--- src/rtl/dcm_sched_pkg.sv ---
// Shared state encoding, multiplier types and the clamp helper for the DCM ramp scheduler.
package dcm_sched_pkg;
    localparam int MULT_W = 8;

    typedef logic [MULT_W-1:0] mult_t;
    typedef logic [MULT_W:0]   wide_t;

    localparam logic [2:0] ST_IDLE      = 3'd0;
    localparam logic [2:0] ST_STEP      = 3'd1;
    localparam logic [2:0] ST_WAIT_ACK  = 3'd2;
    localparam logic [2:0] ST_WAIT_DONE = 3'd3;
    localparam logic [2:0] ST_SETTLE    = 3'd4;
    localparam logic [2:0] ST_HALT      = 3'd5;

    function automatic mult_t clamp_mult(input mult_t v, input mult_t lo, input mult_t hi);
        if (v < lo) return lo;
        if (v > hi) return hi;
        return v;
    endfunction
endpackage

--- src/rtl/dcm_ramp_scheduler_if.sv ---
// Command, programmer-handshake and status signals of the DCM ramp scheduler.
interface dcm_ramp_scheduler_if;
    import dcm_sched_pkg::*;

    mult_t target_mult_i;
    logic  target_valid_i;
    logic  prog_busy_i;
    logic  dcm_locked_i;
    logic  hw_error_i;
    mult_t prog_multiplier_o;
    logic  prog_ready_o;
    mult_t current_multiplier_o;
    mult_t ceiling_o;
    logic  busy_o;
    logic  fault_o;

    modport slave (
        input  target_mult_i, target_valid_i, prog_busy_i, dcm_locked_i, hw_error_i,
        output prog_multiplier_o, prog_ready_o, current_multiplier_o, ceiling_o, busy_o, fault_o
    );

    modport master (
        output target_mult_i, target_valid_i, prog_busy_i, dcm_locked_i, hw_error_i,
        input  prog_multiplier_o, prog_ready_o, current_multiplier_o, ceiling_o, busy_o, fault_o
    );
endinterface

--- src/rtl/dcm_error_window.sv ---
// Free-running error window plus a saturating hw_error counter; limit_hit_o flags a cluster.
module dcm_error_window #(
    parameter int unsigned ERROR_LIMIT  = 4,
    parameter int unsigned ERROR_WINDOW = 65536
) (
    input  logic clk,
    input  logic reset,
    input  logic hw_error_i,
    input  logic clear_count_i,
    output logic limit_hit_o
);
    localparam int WIN_W = (ERROR_WINDOW > 1) ? $clog2(ERROR_WINDOW) : 1;
    localparam int CNT_W = $clog2(ERROR_LIMIT + 1);

    logic [WIN_W-1:0] win_q, win_d;
    logic [CNT_W-1:0] cnt_q, cnt_d;
    logic             wrap;

    assign wrap = (win_q == WIN_W'(ERROR_WINDOW - 1));
    assign win_d = wrap ? '0 : win_q + WIN_W'(1);

    // An error landing on the wrap cycle belongs to the new window.
    always_comb begin
        cnt_d = cnt_q;
        if (clear_count_i)
            cnt_d = '0;
        else if (wrap)
            cnt_d = hw_error_i ? CNT_W'(1) : '0;
        else if (hw_error_i && cnt_q != CNT_W'(ERROR_LIMIT))
            cnt_d = cnt_q + CNT_W'(1);
    end

    always_ff @(posedge clk or posedge reset) begin
        if (reset) begin
            win_q <= '0;
            cnt_q <= '0;
        end else begin
            win_q <= win_d;
            cnt_q <= cnt_d;
        end
    end

    assign limit_hit_o = (cnt_q == CNT_W'(ERROR_LIMIT));
endmodule

--- src/rtl/dcm_ramp_scheduler.sv ---
// Walks the DCM multiplier toward a requested target in bounded steps, backing off on error clusters.
// state     | meaning
// IDLE      | current == target, nothing to do
// STEP      | compute next multiplier, raise prog_ready
// WAIT_ACK  | prog_ready held until programmer shows busy
// WAIT_DONE | waiting for busy low with DCM locked
// SETTLE    | dwell after a completed step
// HALT      | programming timed out; only reset leaves
module dcm_ramp_scheduler
    import dcm_sched_pkg::*;
#(
    parameter int unsigned MAXIMUM_MULTIPLIER = 128,
    parameter int unsigned MINIMUM_MULTIPLIER = 20,
    parameter int unsigned INITIAL_MULTIPLIER = 60,
    parameter int unsigned STEP_SIZE          = 2,
    parameter int unsigned SETTLE_CYCLES      = 1024,
    parameter int unsigned ERROR_LIMIT        = 4,
    parameter int unsigned ERROR_WINDOW       = 65536,
    parameter int unsigned BACKOFF_STEP       = 4,
    parameter int unsigned PROG_TIMEOUT       = 4096
) (
    input logic           clk,
    input logic           reset,
    dcm_ramp_scheduler_if.slave bus
);
    localparam int TMO_W = $clog2(PROG_TIMEOUT + 1);
    localparam int SET_W = $clog2(SETTLE_CYCLES + 1);
    localparam mult_t MIN_M  = mult_t'(MINIMUM_MULTIPLIER);
    localparam mult_t MAX_M  = mult_t'(MAXIMUM_MULTIPLIER);
    localparam mult_t INIT_M = mult_t'(INITIAL_MULTIPLIER);

    logic [2:0]       state_q, state_d;
    mult_t            target_q, target_d;
    mult_t            cur_q, cur_d;
    mult_t            prog_mult_q, prog_mult_d;
    mult_t            ceil_q, ceil_d;
    logic             prog_ready_q, prog_ready_d;
    logic             fault_q, fault_d;
    logic [TMO_W-1:0] tmo_q, tmo_d;
    logic [SET_W-1:0] settle_q, settle_d;

    logic  limit_hit, backoff;
    wide_t step_sum;
    mult_t step_next, backoff_cand, backoff_ceil, latch_ceil;

    dcm_error_window #(
        .ERROR_LIMIT  (ERROR_LIMIT),
        .ERROR_WINDOW (ERROR_WINDOW)
    ) u_error_window (
        .clk           (clk),
        .reset         (reset),
        .hw_error_i    (bus.hw_error_i),
        .clear_count_i (backoff),
        .limit_hit_o   (limit_hit)
    );

    // A cluster seen mid-handshake waits until the step has landed.
    assign backoff  = limit_hit && (state_q == ST_IDLE || state_q == ST_SETTLE);
    assign step_sum = {1'b0, cur_q} + wide_t'(STEP_SIZE);

    always_comb begin
        if (target_q <= cur_q)
            step_next = target_q;
        else if (step_sum >= {1'b0, target_q})
            step_next = target_q;
        else
            step_next = step_sum[MULT_W-1:0];
    end

    always_comb begin
        if ({1'b0, cur_q} < wide_t'(MINIMUM_MULTIPLIER + BACKOFF_STEP))
            backoff_cand = MIN_M;
        else
            backoff_cand = cur_q - mult_t'(BACKOFF_STEP);
        backoff_ceil = (backoff_cand < ceil_q) ? backoff_cand : ceil_q;
        latch_ceil   = backoff ? backoff_ceil : ceil_q;
    end

    always_comb begin
        state_d      = state_q;
        target_d     = target_q;
        cur_d        = cur_q;
        prog_mult_d  = prog_mult_q;
        ceil_d       = ceil_q;
        prog_ready_d = prog_ready_q;
        fault_d      = fault_q;
        tmo_d        = tmo_q;
        settle_d     = settle_q;

        if (bus.target_valid_i)
            target_d = clamp_mult(bus.target_mult_i, MIN_M, latch_ceil);

        if (backoff) begin
            ceil_d   = backoff_ceil;
            settle_d = '0;
            state_d  = ST_IDLE;
            if (!bus.target_valid_i && target_q > backoff_ceil)
                target_d = backoff_ceil;
        end else begin
            case (state_q)
                ST_IDLE: begin
                    if (target_q != cur_q)
                        state_d = ST_STEP;
                end
                ST_STEP: begin
                    // Target may have been rewritten to current on the way in.
                    if (target_q == cur_q) begin
                        state_d = ST_IDLE;
                    end else begin
                        prog_mult_d  = step_next;
                        prog_ready_d = 1'b1;
                        tmo_d        = TMO_W'(PROG_TIMEOUT - 1);
                        state_d      = ST_WAIT_ACK;
                    end
                end
                ST_WAIT_ACK: begin
                    if (tmo_q != '0)
                        tmo_d = tmo_q - TMO_W'(1);
                    if (bus.prog_busy_i) begin
                        prog_ready_d = 1'b0;
                        state_d      = ST_WAIT_DONE;
                    end else if (tmo_q == '0) begin
                        prog_ready_d = 1'b0;
                        fault_d      = 1'b1;
                        state_d      = ST_HALT;
                    end
                end
                ST_WAIT_DONE: begin
                    if (tmo_q != '0)
                        tmo_d = tmo_q - TMO_W'(1);
                    if (!bus.prog_busy_i && bus.dcm_locked_i) begin
                        cur_d    = prog_mult_q;
                        settle_d = SET_W'(SETTLE_CYCLES - 1);
                        state_d  = ST_SETTLE;
                    end else if (tmo_q == '0) begin
                        fault_d = 1'b1;
                        state_d = ST_HALT;
                    end
                end
                ST_SETTLE: begin
                    if (settle_q == '0)
                        state_d = ST_IDLE;
                    else
                        settle_d = settle_q - SET_W'(1);
                end
                ST_HALT: ;
                default: state_d = ST_IDLE;
            endcase
        end
    end

    always_ff @(posedge clk or posedge reset) begin
        if (reset) begin
            state_q      <= ST_IDLE;
            target_q     <= INIT_M;
            cur_q        <= INIT_M;
            prog_mult_q  <= INIT_M;
            ceil_q       <= MAX_M;
            prog_ready_q <= 1'b0;
            fault_q      <= 1'b0;
            tmo_q        <= '0;
            settle_q     <= '0;
        end else begin
            state_q      <= state_d;
            target_q     <= target_d;
            cur_q        <= cur_d;
            prog_mult_q  <= prog_mult_d;
            ceil_q       <= ceil_d;
            prog_ready_q <= prog_ready_d;
            fault_q      <= fault_d;
            tmo_q        <= tmo_d;
            settle_q     <= settle_d;
        end
    end

    assign bus.prog_multiplier_o    = prog_mult_q;
    assign bus.prog_ready_o         = prog_ready_q;
    assign bus.current_multiplier_o = cur_q;
    assign bus.ceiling_o            = ceil_q;
    assign bus.busy_o               = (state_q != ST_IDLE);
    assign bus.fault_o              = fault_q;
endmodule
--- src/flat_wrapper.sv ---
// flat-port wrapper written by rule: the top's interface ports become plain ports
module dcm_ramp_scheduler_flat import dcm_sched_pkg::*;
#(
    parameter int unsigned MAXIMUM_MULTIPLIER = 128,
    parameter int unsigned MINIMUM_MULTIPLIER = 20,
    parameter int unsigned INITIAL_MULTIPLIER = 60,
    parameter int unsigned STEP_SIZE          = 2,
    parameter int unsigned SETTLE_CYCLES      = 1024,
    parameter int unsigned ERROR_LIMIT        = 4,
    parameter int unsigned ERROR_WINDOW       = 65536,
    parameter int unsigned BACKOFF_STEP       = 4,
    parameter int unsigned PROG_TIMEOUT       = 4096
)
  (clk, reset, bus_target_mult_i, bus_target_valid_i, bus_prog_busy_i, bus_dcm_locked_i, bus_hw_error_i, bus_prog_multiplier_o, bus_prog_ready_o, bus_current_multiplier_o, bus_ceiling_o, bus_busy_o, bus_fault_o);
  dcm_ramp_scheduler_if bus_i ();
  input logic clk;
  input logic reset;
  input wire logic [$bits(bus_i.target_mult_i)-1:0] bus_target_mult_i;
  input wire logic [$bits(bus_i.target_valid_i)-1:0] bus_target_valid_i;
  input wire logic [$bits(bus_i.prog_busy_i)-1:0] bus_prog_busy_i;
  input wire logic [$bits(bus_i.dcm_locked_i)-1:0] bus_dcm_locked_i;
  input wire logic [$bits(bus_i.hw_error_i)-1:0] bus_hw_error_i;
  output wire logic [$bits(bus_i.prog_multiplier_o)-1:0] bus_prog_multiplier_o;
  output wire logic [$bits(bus_i.prog_ready_o)-1:0] bus_prog_ready_o;
  output wire logic [$bits(bus_i.current_multiplier_o)-1:0] bus_current_multiplier_o;
  output wire logic [$bits(bus_i.ceiling_o)-1:0] bus_ceiling_o;
  output wire logic [$bits(bus_i.busy_o)-1:0] bus_busy_o;
  output wire logic [$bits(bus_i.fault_o)-1:0] bus_fault_o;
  assign bus_i.target_mult_i = bus_target_mult_i;
  assign bus_i.target_valid_i = bus_target_valid_i;
  assign bus_i.prog_busy_i = bus_prog_busy_i;
  assign bus_i.dcm_locked_i = bus_dcm_locked_i;
  assign bus_i.hw_error_i = bus_hw_error_i;
  assign bus_prog_multiplier_o = bus_i.prog_multiplier_o;
  assign bus_prog_ready_o = bus_i.prog_ready_o;
  assign bus_current_multiplier_o = bus_i.current_multiplier_o;
  assign bus_ceiling_o = bus_i.ceiling_o;
  assign bus_busy_o = bus_i.busy_o;
  assign bus_fault_o = bus_i.fault_o;
  dcm_ramp_scheduler #(.MAXIMUM_MULTIPLIER(MAXIMUM_MULTIPLIER), .MINIMUM_MULTIPLIER(MINIMUM_MULTIPLIER), .INITIAL_MULTIPLIER(INITIAL_MULTIPLIER), .STEP_SIZE(STEP_SIZE), .SETTLE_CYCLES(SETTLE_CYCLES), .ERROR_LIMIT(ERROR_LIMIT), .ERROR_WINDOW(ERROR_WINDOW), .BACKOFF_STEP(BACKOFF_STEP), .PROG_TIMEOUT(PROG_TIMEOUT)) u_core (.clk(clk), .reset(reset), .bus(bus_i));
endmodule
--- config.mk ---
export PLATFORM = asap7
export DESIGN_NAME = dcm_ramp_scheduler_flat
export DESIGN_NICKNAME = d
export VERILOG_FILES = /design/src/rtl/dcm_sched_pkg.sv /design/src/rtl/dcm_ramp_scheduler_if.sv /design/src/rtl/dcm_error_window.sv /design/src/rtl/dcm_ramp_scheduler.sv /design/src/flat_wrapper.sv
export SDC_FILE = /design/constraint.sdc
export NUM_CORES = 1
export LEC_CHECK = 0
export ABC_AREA = 1
export BUFFER_PORTS_ARGS = -buffer_cell BUFx4_ASAP7_75t_R
export CORE_ASPECT_RATIO = 0.6
export CORE_MARGIN = 1.2
export CORE_UTILIZATION = 60
export CORNER = TC
export DETAILED_ROUTE_END_ITERATION = 16
export PLACE_DENSITY = 0.77
export RECOVER_POWER = 25
export REMOVE_ABC_BUFFERS = 1
export SYNTH_ARGS = -nofsm -noshare
export SYNTH_HDL_FRONTEND = slang
export SYNTH_HIERARCHICAL = 1
export SYNTH_MINIMUM_KEEP_SIZE = 0
export SYNTH_SLANG_ARGS = --single-unit
export TNS_END_PERCENT = 20
--- constraint.sdc ---
# times in ps, capacitances in fF
create_clock -name clk -period 810 [get_ports clk]
set_clock_uncertainty 15 [all_clocks]
set_input_delay 202.5 -clock clk [delete_from_list [all_inputs] [get_ports clk]]
set_output_delay 202.5 -clock clk [all_outputs]
set_load 3 [all_outputs]
# After elaboration in Yosys (flattened, before gate mapping)

Cells that the tools add are included.

Bits in registers: 80
Input port bits: 14
Output and inout bits: 27
Word-level logic and storage cells: 116

$add $sub $neg: 6
Magnitude comparators: 7
Equality and inequality tests: 20
Multiplexer cells: 45
Bitwise logic cells: 2
Reduce and logical (&&, ||, !) cells: 25

Operator list:

| kind                    | count |
|---|---|
| $mux W8                 | 12 |
| $mux W11                | 3 |
| $mux W3                 | 9 |
| $mux W13                | 2 |
| $pmux W13 S2            | 1 |
| $pmux W11 S2            | 1 |
| $pmux W3 S6             | 1 |
| $add A16 B1 Y16 const B | 1 |
| $eq A16 B16 Y1 const B  | 1 |
| $gt A8 B8 Y1            | 2 |
| $lt A8 B5 Y1 const B    | 2 |
| $mux W16                | 1 |
| $logic_not A13 Y1       | 1 |
| $reduce_bool A13 Y1     | 1 |
| $sub A13 B1 Y13 const B | 1 |
| $mux W1                 | 12 |
| $ne A3 B2 Y1 const B    | 4 |
| $reduce_and A3 Y1       | 4 |
| $reduce_and A4 Y1       | 3 |
| $logic_not A11 Y1       | 1 |
| $sub A11 B1 Y11 const B | 1 |
| $add A8 B2 Y9 const B   | 1 |
| $eq A3 B3 Y1 const B    | 3 |
| $ge A9 B8 Y1            | 1 |
| other kinds (22)        | 36 |

# Depth between registers and ports, before layout

Gate-level depths: netlist of run 1.

Depth in word-level cells: 14
Mapped depth: 23
Gate-level depth less buffers: 22

# Modules after synthesis

The synthesis of run 1 kept the hierarchy.

Modules (own cells, without submodules):

| module             | instances | cells an instance | area each (um^2) | sequential area each (um^2) |
|---|---|---|---|---|
| dcm_ramp_scheduler | 1         | 642               | 80.219           | 23.124 |
| dcm_error_window   | 1         | 96                | 14.609           | 7.203 |

# Worst setup path after synthesis of run 1

OpenSTA, ideal clock, no wires.

Path kind: register to register
Start: register u_core.cur_q[7], in the netlist u_core/bus.current_multiplier_o[7]
End: register u_core.target_q[5]
Library setup time: 23.6 ps
Arrival: 543.0 ps
Data required time: 771.4 ps
Setup slack: 228.4 ps
Stages on the path, launching flop included: 19
Buffers on the path: 2
Period minus slack after synthesis: 581.6 ps
Cells stage by stage: DFFASRHQNx1 BUFx3 NAND2x2 NOR2x2 AOI21x1 NAND2x1 AOI21x1 AOI21x1 BUFx12f NAND3x1 AND3x1 NOR3x1 AOI21x1 INVx1 AOI21x1 NOR2x2 NOR2x2 AOI21x1 OAI21x1

Word-level cells in the longest chain between the ends: 14
Elaborated cells between the ends (all ways): 18
Classes of those cells: add/sub (1); order compare (4); mux (12); reduce/logical (1)

Ends and longest elaborated chain:

| item                                          | RTL line                                           | source |
|---|---|---|
| start, declared                               | dcm_ramp_scheduler.sv:34                           | `mult_t cur_q, cur_d;` |
| start signal, assigned                        | dcm_ramp_scheduler.sv:166                          | `cur_q <= cur_d;` |
| $sub A8 B3 Y8 or $lt A8 B5 Y1 (tied branches) | dcm_ramp_scheduler.sv:74, dcm_ramp_scheduler.sv:71 |  |
| $mux W8 *                                     | dcm_ramp_scheduler.sv:71                           | `if ({1'b0, cur_q} < wide_t'(MINIMUM_MULTIPLIER + BACKOFF_STEP))` |
| $lt A8 B8 Y1                                  | dcm_ramp_scheduler.sv:75                           | `backoff_ceil = (backoff_cand < ceil_q) ? backoff_cand : ceil_q;` |
| $mux W8 *                                     | dcm_ramp_scheduler.sv:75                           |  |
| $mux W8                                       | n/a                                                |  |
| $gt A8 B8 Y1                                  | dcm_sched_pkg.sv:17                                | `if (v > hi) return hi;` |
| $mux W1 (2 in a row)                          | dcm_sched_pkg.sv:17                                |  |
| $mux W1                                       | dcm_ramp_scheduler.sv:90                           | `if (bus.target_valid_i)` |
| $mux W8                                       | dcm_sched_pkg.sv:18                                | `return v;` |
| $mux W8                                       | dcm_sched_pkg.sv:17                                |  |
| $mux W8                                       | dcm_ramp_scheduler.sv:90                           |  |
| $mux W8                                       | dcm_ramp_scheduler.sv:97                           | `if (!bus.target_valid_i && target_q > backoff_ceil)` |
| $mux W8 *                                     | dcm_ramp_scheduler.sv:93                           | `if (backoff) begin` |
| end signal, assigned                          | dcm_ramp_scheduler.sv:165                          | `target_q <= target_d;` |
| end, declared                                 | dcm_ramp_scheduler.sv:33                           | `mult_t target_q, target_d;` |

Mark *: on every way between the ends. The rest lies on a longest branch, timed or not. The select of a mux whose other input is x is not followed.
A chain may end at the register's enable or synchronous reset.

# Worst setup path after layout of run 1

Start: register u_core.cur_q[3], in the netlist u_core/bus.current_multiplier_o[3]
End: register u_core.target_q[6]

The elaborated chain is that of the path after synthesis.

==> results of run 1 <==
critical path, cell delays in order (launching register included):
cell                     delay (ps)
DFFASRHQNx1_ASAP7_75t_R         103
OAI21x1_ASAP7_75t_R              53
NOR2x2_ASAP7_75t_R               33
AOI21x1_ASAP7_75t_R              32
NAND2x1_ASAP7_75t_R              16
AOI21x1_ASAP7_75t_R              35
AOI21x1_ASAP7_75t_R              83
NAND3x1_ASAP7_75t_R              68
INVx1_ASAP7_75t_R                27
NOR2x1_ASAP7_75t_R               23
XOR2x2_ASAP7_75t_R               32
NOR2x1_ASAP7_75t_R               13
NAND2x1_ASAP7_75t_R              12
OAI21x1_ASAP7_75t_R              45
NOR2x2_ASAP7_75t_R               43
NOR2x2_ASAP7_75t_R               33
AOI21x1_ASAP7_75t_R              17
OAI21x1_ASAP7_75t_R              11
flip-flops by register name (all words and copies together) (netlist names), 3 cells and up:
signal	count
u_core/bus.ceiling_o	8
u_core/bus.current_multiplier_o	8
u_core/bus.prog_multiplier_o	8
u_core/settle_q	11
u_core/state_q	3
u_core/target_q	8
u_core/tmo_q	13
u_core/u_error_window/cnt_q	3
u_core/u_error_window/win_q	16
worst max-delay path by stage:
stage | end | cells after the start | startpoint
after floorplan | u_core/target_q[5] | 19 | u_core/bus.current_multiplier_o[2]
after global placement | u_core/target_q[3] | 19 | u_core/bus.current_multiplier_o[2]
after detailed placement | u_core/target_q[6] | 19 | u_core/bus.current_multiplier_o[2]
after CTS | u_core/target_q[6] | 19 | u_core/bus.current_multiplier_o[2]
after global routing | u_core/target_q[3] | 19 | u_core/bus.current_multiplier_o[2]
final | u_core/target_q[6] | 17 | u_core/bus.current_multiplier_o[3]
power breakdown:
group / internal (mW) / switching, mW / leakage (nW)
Sequential: 0.147 / 0.0476 / 13.7
Combinational: 0.248 / 0.428 / 56.4
Clock: 0.0259 / 0.0506 / 2.00
Total: 0.421 / 0.526 / 72.1
area by class of cell:
type	instances	share of cell area
repair buffers	42	0.0408
clock buffers	9	0.00880
clock inverters	7	0.0127
flip-flops and latches	80	0.291
inverters	131	0.0559
tie cells	80	0.0335
multi-input cells	500	0.538
well taps	70	0.0196
cells by family (layout without fill, tap and decap cells):
| family | Yosys count | count (layout) | share of synthesized area |
|---|---|---|---|
| AOI/OAI and AO/OA | 202 | 202 | 0.240 |
| and+or+nand+nor | 251 | 251 | 0.274 |
| DFF | 80 | 80 | 0.320 |
| buffers and inverters | 156 | 189 | 0.0859 |
| adders and majority gates | 4 | 4 | 0.00630 |
| other | 2 | 80 | 0.000923 |
| xor gates and xnor gates | 43 | 43 | 0.0732 |
synth_stat cells, drive strengths merged, types with 5 or more instances:
master,number,area (µm²)
AOI22,10,1.46
AND3,27,2.49
OA211,5,0.583
AOI21,52,6.07
XNOR2,9,1.44
AO32,5,0.583
NOR2,96,9.16
OAI21,64,7.46
NAND3,17,3.12
AO22,9,1.18
AND2,16,1.46
OR3,10,0.875
AO21,37,3.24
OA21,16,1.63
NOR3,10,1.60
DFFASRHQN,80,30.3
BUF,25,2.32
NAND2,71,6.79
INV,131,5.83
XOR2,34,5.50
routing by layer:
metal / vias up / GRT usage / part of all wire
M6: 0 / 0 / 0
M1: 2500 / - / -
M2: 3812 / 0.285 / 0.41
M4: 36 / 0.0286 / 0.12
M3: 445 / 0.189 / 0.44
M7: - / 0 / 0
M5: 0 / 0.0162 / 0.016
==> qor_table.md, run 1 <==
| Metric | This run | Unit |
| --- | --- | --- |
| Result of the run | finished, final reports clean | - |
| Max Fclk | 1.38 | GHz |
| Arrival time of data at the critical path endpoint | 755 | ps |
| Worst slack, placed | 98.4 | ps |
| Maximum Capacitance Violations | 0 | - |
| Vias per std cell | 7.39 | - |
| H-tree depth reported by CTS | 3 | - |
| Wire length per cell after detailed routing | 2.10 | µm |
| Post-synthesis instance total | 738 | - |
| Worst-path clk slew | 31 | ps |
| Reg2reg path depth | 17 | - |
| Footprint of the flip-flops and latches | 30.3 | µm² |
| Filler cells | 803 | - |
| Transition time of the tightest slew-check pin | 257 | ps |
| Die W | 18.6 | µm |
| M3 wire length | 857 | µm |
| Number of cells upsized or downsized after cts | 0 | - |
| Synthesized cell area | 94.8 | µm² |
| Clock tree sinks | 80 | - |
| Worst min-delay path category | flop to flop | - |
| Number of warnings reported in the yosys synthesis log | 34 | - |
| Post-place instance area | 102 | µm² |
| Primary flip-flop cell chosen by synthesis mapping | DFFASRHQNx1_ASAP7_75t_R | - |
| Post-synthesis average cell area | 0.128 | µm² |
| Area grow syn2layout | 10.0 | % |
| Worst setup slack for register-to-register paths | 88 | ps |
| Wire length on M4 | 240 | µm |
| Clock tree from TritonCTS | built | - |
| M2 layer wirelength in the final routing | 801 | µm |
| Site row count | 35 | - |
| Commonest non-fill, non-tap cell in the layout | INVx1_ASAP7_75t_R | - |
| Count of pins on the block boundary | 41 | - |
| Number of global-route vias before repair | 6118 | - |
| CTS buffer count | 9 | - |
| Minimum clock period | 722 | ps |
| Core region area | 153 | µm² |
| Pin count of the biggest net entering global routing | 39 | - |
| Non-filler cells in the finished layout | 919 | - |
| Area of the multi-input gates | 56.1 | µm² |
| Endpoint of the lowest-slack register-to-register path | u_core/target_q[6] | - |
| Part of the Yosys area used for sequential elements | 0.320 | - |
| Slew Limit Fails | 0 | - |
| Destination of the worst hold path | u_core/u_error_window/win_q[0] | - |
| Worst Hold Margin | 39.0 | ps |
| Slew headroom | 0.197 | - |
| DRC viols | 0 | - |
| FF-to-FF Start | u_core/bus.current_multiplier_o[3] | - |
| Top library cells by usage in the layout, fill and taps aside | INVx1_ASAP7_75t_R (125), NOR2x1_ASAP7_75t_R (84), DFFASRHQNx1_ASAP7_75t_R (80), TIEHIx1_ASAP7_75t_R (80), OAI21x1_ASAP7_75t_R (64) | - |
| Share of the cycle needed by the critical path after routing | 0.892 | - |
| Routed wire length | 1.93 | mm |
| Total half-perimeter wirelength after legalization and detailed placement | 1.52 | mm |
| CTS root buffer | BUFx4_ASAP7_75t_R | - |
| Number of nets in the layout | 859 | - |
| Register bit total from synthesis | 80 | - |
| Maximum fanout encountered on the critical timing path | 14 | - |
| Global-route wire length before repair | 3.11 | mm |
| Initial Util | 0.621 | - |
| CP Class | flop to flop | - |
| Hold Path Stages | 0 | - |
| Critical Path Start Type | flop | - |
| Detailed-routing iteration count for the pre-antenna-repair pass | 4 | - |
| Die H | 12.1 | µm |
| Number of buffers inserted by post-CTS setup repair | 0 | - |
| Area of the die | 226 | µm² |
| Total of endpoints with negative setup slack in the final report | 0 | - |
| RSZ-0062 raised after global routing | no | - |
| Post-layout util | 0.684 | - |
| Weighted congestion reported at the end of routability-driven placement | 0.595 | - |
| IR Drop Worst-Case VDD | 0.00434 | V |
| Final Hold Viols | 0 | - |
| Max Root-Sink Buffers | 2 | - |
| Cell leakage power | 72.1 | nW |
| Combined global-route utilization of all metal layers | 0.105 | - |
| Worst Setup End Kind | flop | - |
| Post-detailed-route count of antenna-violating nets | 0 | - |
| Ant. Diodes | 0 | - |
| Non-Filler Cell Area, Final | 104 | µm² |
| Later-pin clock latency in the skew report | 67 | ps |
| Total number of vias | 6793 | - |
| Origin of the worst min-delay path | u_core/u_error_window/win_q[0] | - |
| Fraction of registers with async set or reset after synthesis | 1.00 | - |
| Sum of internal, switching and leakage power | 948 | µW |
| Setup total negative slack | 0 | ps |
| Count of cell types in the netlist | 40 | - |
| First-iteration detailed-routing DRC count | 174 | - |
| PortBufs | 40 | - |
| Critical Path RT | 843 | ps |
| Ratio of total power to cell area | 9080 | nW/µm² |
| Worst Slack Setup Final | 87.6 | ps |
| Proportion of layout cells with a drive suffix above 1 | 0.201 | - |
| Hold buffer count at cts | 0 | - |
| Placed insts | 903 | - |
| Global-route congestion overflow total | 0 | - |
(Power assumes the default switching activity.)
==> inputs of run 2 (changes only) <==
--- a/config.mk
+++ b/config.mk
@@ -14,7 +14,6 @@
 export DETAILED_ROUTE_END_ITERATION = 16
 export PLACE_DENSITY = 0.77
 export RECOVER_POWER = 25
-export REMOVE_ABC_BUFFERS = 1
 export SYNTH_ARGS = -nofsm -noshare
 export SYNTH_HDL_FRONTEND = slang
 export SYNTH_HIERARCHICAL = 1
==> run 2 against run 1 <==
Compared with the run above: the run now ends with capacitance limit, slew limit unresolved; highest routed layer unchanged; hold slack improved by 1.1 ps; cell area is 0.55% lower; global-route usage is 0.10 points higher; flip-flop and latch count stayed put; combinational power hardly changed; clock power decreased by 0.9%; total power about the same; sequential power hardly changed; critical endpoint is now u_core/target_q[1]; register-to-register slack got worse by 5 ps; maximum frequency fell by 0.72%.
==> qor_table.md, run 2 (synthesized netlist as in run 1, its figures left out) <==
| Metric | This run | Unit | Change |
| --- | --- | --- | --- |
| Slew headroom | -0.371 | - | was 0.197 |
| Pin count of the biggest net entering global routing | 47 | - | was 39 |
| Ant. Diodes | 0 | - | unchanged |
| Cell leakage power | 72.3 | nW | was 72.1 nW |
| IR Drop Worst-Case VDD | 0.00463 | V | was 0.00434 V |
| Endpoint of the lowest-slack register-to-register path | u_core/target_q[1] | - | was u_core/target_q[6] |
| PortBufs | 40 | - | unchanged |
| Last element of the critical path | u_core/target_q[1] | - | was u_core/target_q[6] |
| Transition time of the tightest slew-check pin | 439 | ps | was 257 ps |
| Clock tree sinks | 80 | - | unchanged |
| Combined global-route utilization of all metal layers | 0.106 | - | was 0.105 |
| Later-pin clock latency in the skew report | 66 | ps | was 67 ps |
| Detailed-routing iteration count for the pre-antenna-repair pass | 3 | - | was 4 |
| Hold buffer count at cts | 0 | - | unchanged |
| Maximum Capacitance Violations | 1 | - | was 0 |
| Maximum fanout encountered on the critical timing path | 14 | - | unchanged |
| DRC viols | 0 | - | unchanged |
| Max Fclk | 1.37 | GHz | was 1.38 GHz |
| Global-route wire length before repair | 3.11 | mm | about the same |
| Total of endpoints with negative setup slack in the final report | 0 | - | unchanged |
| Number of nets in the layout | 861 | - | was 859 |
| Ratio of total power to cell area | 9140 | nW/µm² | was 9080 nW/µm² |
| Slew Limit Fails | 47 | - | was 0 |
| CTS buffer count | 9 | - | unchanged |
| Initial Util | 0.621 | - | unchanged |
| Area of the die | 226 | µm² | unchanged |
| Total number of vias | 6882 | - | was 6793 |
| Critical-path cell list | NAND2x2, NOR2x2, NAND2x2, INVx1, OAI21x1, NAND2x1, AOI21x1, AOI21x1, NAND3x1, INVx1, NOR2x1, XOR2x2, NOR2x1, NAND2x1, OAI21x1, NOR2x2, NOR2x2, AOI21x1, OAI21x1 | - | was OAI21x1, NOR2x2, AOI21x1, NAND2x1, AOI21x1, AOI21x1, NAND3x1, INVx1, NOR2x1, XOR2x2, NOR2x1, NAND2x1, OAI21x1, NOR2x2, NOR2x2, AOI21x1, OAI21x1 |
| Arrival time of data at the critical path endpoint | 760 | ps | was 755 ps |
| Proportion of layout cells with a drive suffix above 1 | 0.201 | - | about the same |
| Register ranked first by flip-flop count | u_core/u_error_window/win_q | - | unchanged |
| Core region area | 153 | µm² | unchanged |
| Die W | 18.6 | µm | unchanged |
| Count of pins on the block boundary | 41 | - | unchanged |
| Top library cells by usage in the layout, fill and taps aside | INVx1_ASAP7_75t_R (125), NOR2x1_ASAP7_75t_R (85), DFFASRHQNx1_ASAP7_75t_R (80), TIEHIx1_ASAP7_75t_R (80), OAI21x1_ASAP7_75t_R (64) | - | was INVx1_ASAP7_75t_R (125), NOR2x1_ASAP7_75t_R (84), DFFASRHQNx1_ASAP7_75t_R (80), TIEHIx1_ASAP7_75t_R (80), OAI21x1_ASAP7_75t_R (64) |
| Filler cells | 828 | - | was 803 |
| RSZ-0062 raised after global routing | no | - | unchanged |
| Worst min-delay path category | flop to flop | - | unchanged |
| Master of the slowest instance on the critical path | DFFASRHQNx1_ASAP7_75t_R | - | unchanged |
| CTS root buffer | BUFx4_ASAP7_75t_R | - | unchanged |
| Post-place instance area | 102 | µm² | about the same |
| Post-detailed-route count of antenna-violating nets | 0 | - | unchanged |
| Max Root-Sink Buffers | 2 | - | unchanged |
| Sum of internal, switching and leakage power | 948 | µW | about the same |
| Worst Hold Margin | 40.1 | ps | was 39.0 ps |
| Number of buffers inserted by post-CTS setup repair | 0 | - | unchanged |
| Violations in the final reports | capacitance limit, slew limit | - |  |
| Worst setup slack for register-to-register paths | 82 | ps | was 88 ps |
| Worst-path clk slew | 28 | ps | was 31 ps |
| Total half-perimeter wirelength after legalization and detailed placement | 1.58 | mm | was 1.52 mm |
| Biggest registers after layout | u_core/u_error_window/win_q: 16 flops, u_core/tmo_q: 13 flops, u_core/settle_q: 11 flops | - | unchanged |
| FF-to-FF Start | u_core/bus.current_multiplier_o[2] | - | was u_core/bus.current_multiplier_o[3] |
| Vias per std cell | 7.47 | - | was 7.39 |
| Number of global-route vias before repair | 6096 | - | was 6118 |
| H-tree depth reported by CTS | 3 | - | unchanged |
| Longest individual stage delay on the worst path | 109 | ps | was 103 ps |
| Global-route congestion overflow total | 0 | - | unchanged |
| Critical Path RT | 842 | ps | was 843 ps |
| Commonest non-fill, non-tap cell in the layout | INVx1_ASAP7_75t_R | - | unchanged |
| Weighted congestion reported at the end of routability-driven placement | 0.611 | - | was 0.595 |
| Area grow syn2layout | 9.44 | % | was 10.0% |
| Number of cells upsized or downsized after cts | 0 | - | unchanged |
| Clock tree from TritonCTS | built | - | unchanged |
| Final Hold Viols | 0 | - | unchanged |
| Result of the run | complete, but fails checks | - | was finished, final reports clean |
| Site row count | 35 | - | unchanged |
| Worst Setup End Kind | flop | - | unchanged |
| CP Class | flop to flop | - | unchanged |
| Setup total negative slack | 0 | ps | unchanged |
| Minimum clock period | 728 | ps | was 722 ps |
| First-iteration detailed-routing DRC count | 134 | - | was 174 |
| Non-Filler Cell Area, Final | 104 | µm² | about the same |
| Wire length per cell after detailed routing | 2.13 | µm | was 2.10 µm |
| Reg2reg path depth | 19 | - | was 17 |
| Worst setup path start | u_core/bus.current_multiplier_o[2] | - | was u_core/bus.current_multiplier_o[3] |
| Die H | 12.1 | µm | unchanged |
| Critical Path Start Type | flop | - | unchanged |
| Share of the cycle needed by the critical path after routing | 0.898 | - | was 0.892 |
| Post-layout util | 0.680 | - | was 0.684 |
| Number of flip-flops under the largest register name | 16 | - | unchanged |
| Routed wire length | 1.96 | mm | was 1.93 mm |
run 2: layout make-up:
type	count	area, µm²	share of cell area
sequential	80	30.3	0.292
inverter	131	5.83	0.0562
tie	80	3.50	0.0337
clock buffer	11	1.20	0.0115
clock inverter	5	0.481	0.00464
multi-input combinational	500	56.0	0.539
tap	70	2.04	0.0197
timing repair buffer	44	4.43	0.0427
run 2: worst min-delay path by stage:
| stage | from | endpoint | slack, ps | cells after the start |
|---|---|---|---|---|
| CTS | u_core/settle_q[4] | u_core/settle_q[4] | 41 | 1 |
| finish | u_core/u_error_window/win_q[0] | u_core/u_error_window/win_q[0] | 40 | 0 |
| global route | u_core/u_error_window/win_q[0] | u_core/u_error_window/win_q[0] | 42 | 0 |
| global placement | u_core/u_error_window/win_q[0] | u_core/u_error_window/win_q[0] | 41 | 0 |
| detailed placement | u_core/settle_q[4] | u_core/settle_q[4] | 42 | 1 |
| floorplan | u_core/settle_q[4] | u_core/settle_q[4] | 40 | 1 |
run 2: where the power goes:
group	total [mW]	switching (mW)	internal [mW]
combinational	0.677	0.428	0.249
sequential	0.196	0.0483	0.147
clock	0.0758	0.0459	0.0300
run 2: worst max-delay path, delay by kind of cell (launching register included):
kind,cells,cell delay [ps]
AOI/OAI and AO/OA,6,219
xor gates and xnor gates,1,32
and+or+nand+nor,10,279
DFF,1,109
buffers and inverters,2,43
run 2: routing by layer:
layer | routed length, µm | track usage | vias up | share of wire
M1 | - | - | 2503 | -
M2 | 800 | 0.296 | 3809 | 0.41
M5 | 31 | 0.0167 | 0 | 0.016
M3 | 832 | 0.183 | 537 | 0.42
M4 | 295 | 0.0300 | 33 | 0.15
M7 | 0 | 0 | - | 0
M6 | 0 | 0 | 0 | 0
run 2: metrics by stage:
step	std cells	setup slack [ps]
6_report	921	82.3
5_1_grt	921	61.0
4_1_cts	921	92.4
3_5_place_dp	905	93.9
3_3_place_gp	905	116
2_1_floorplan	816	228
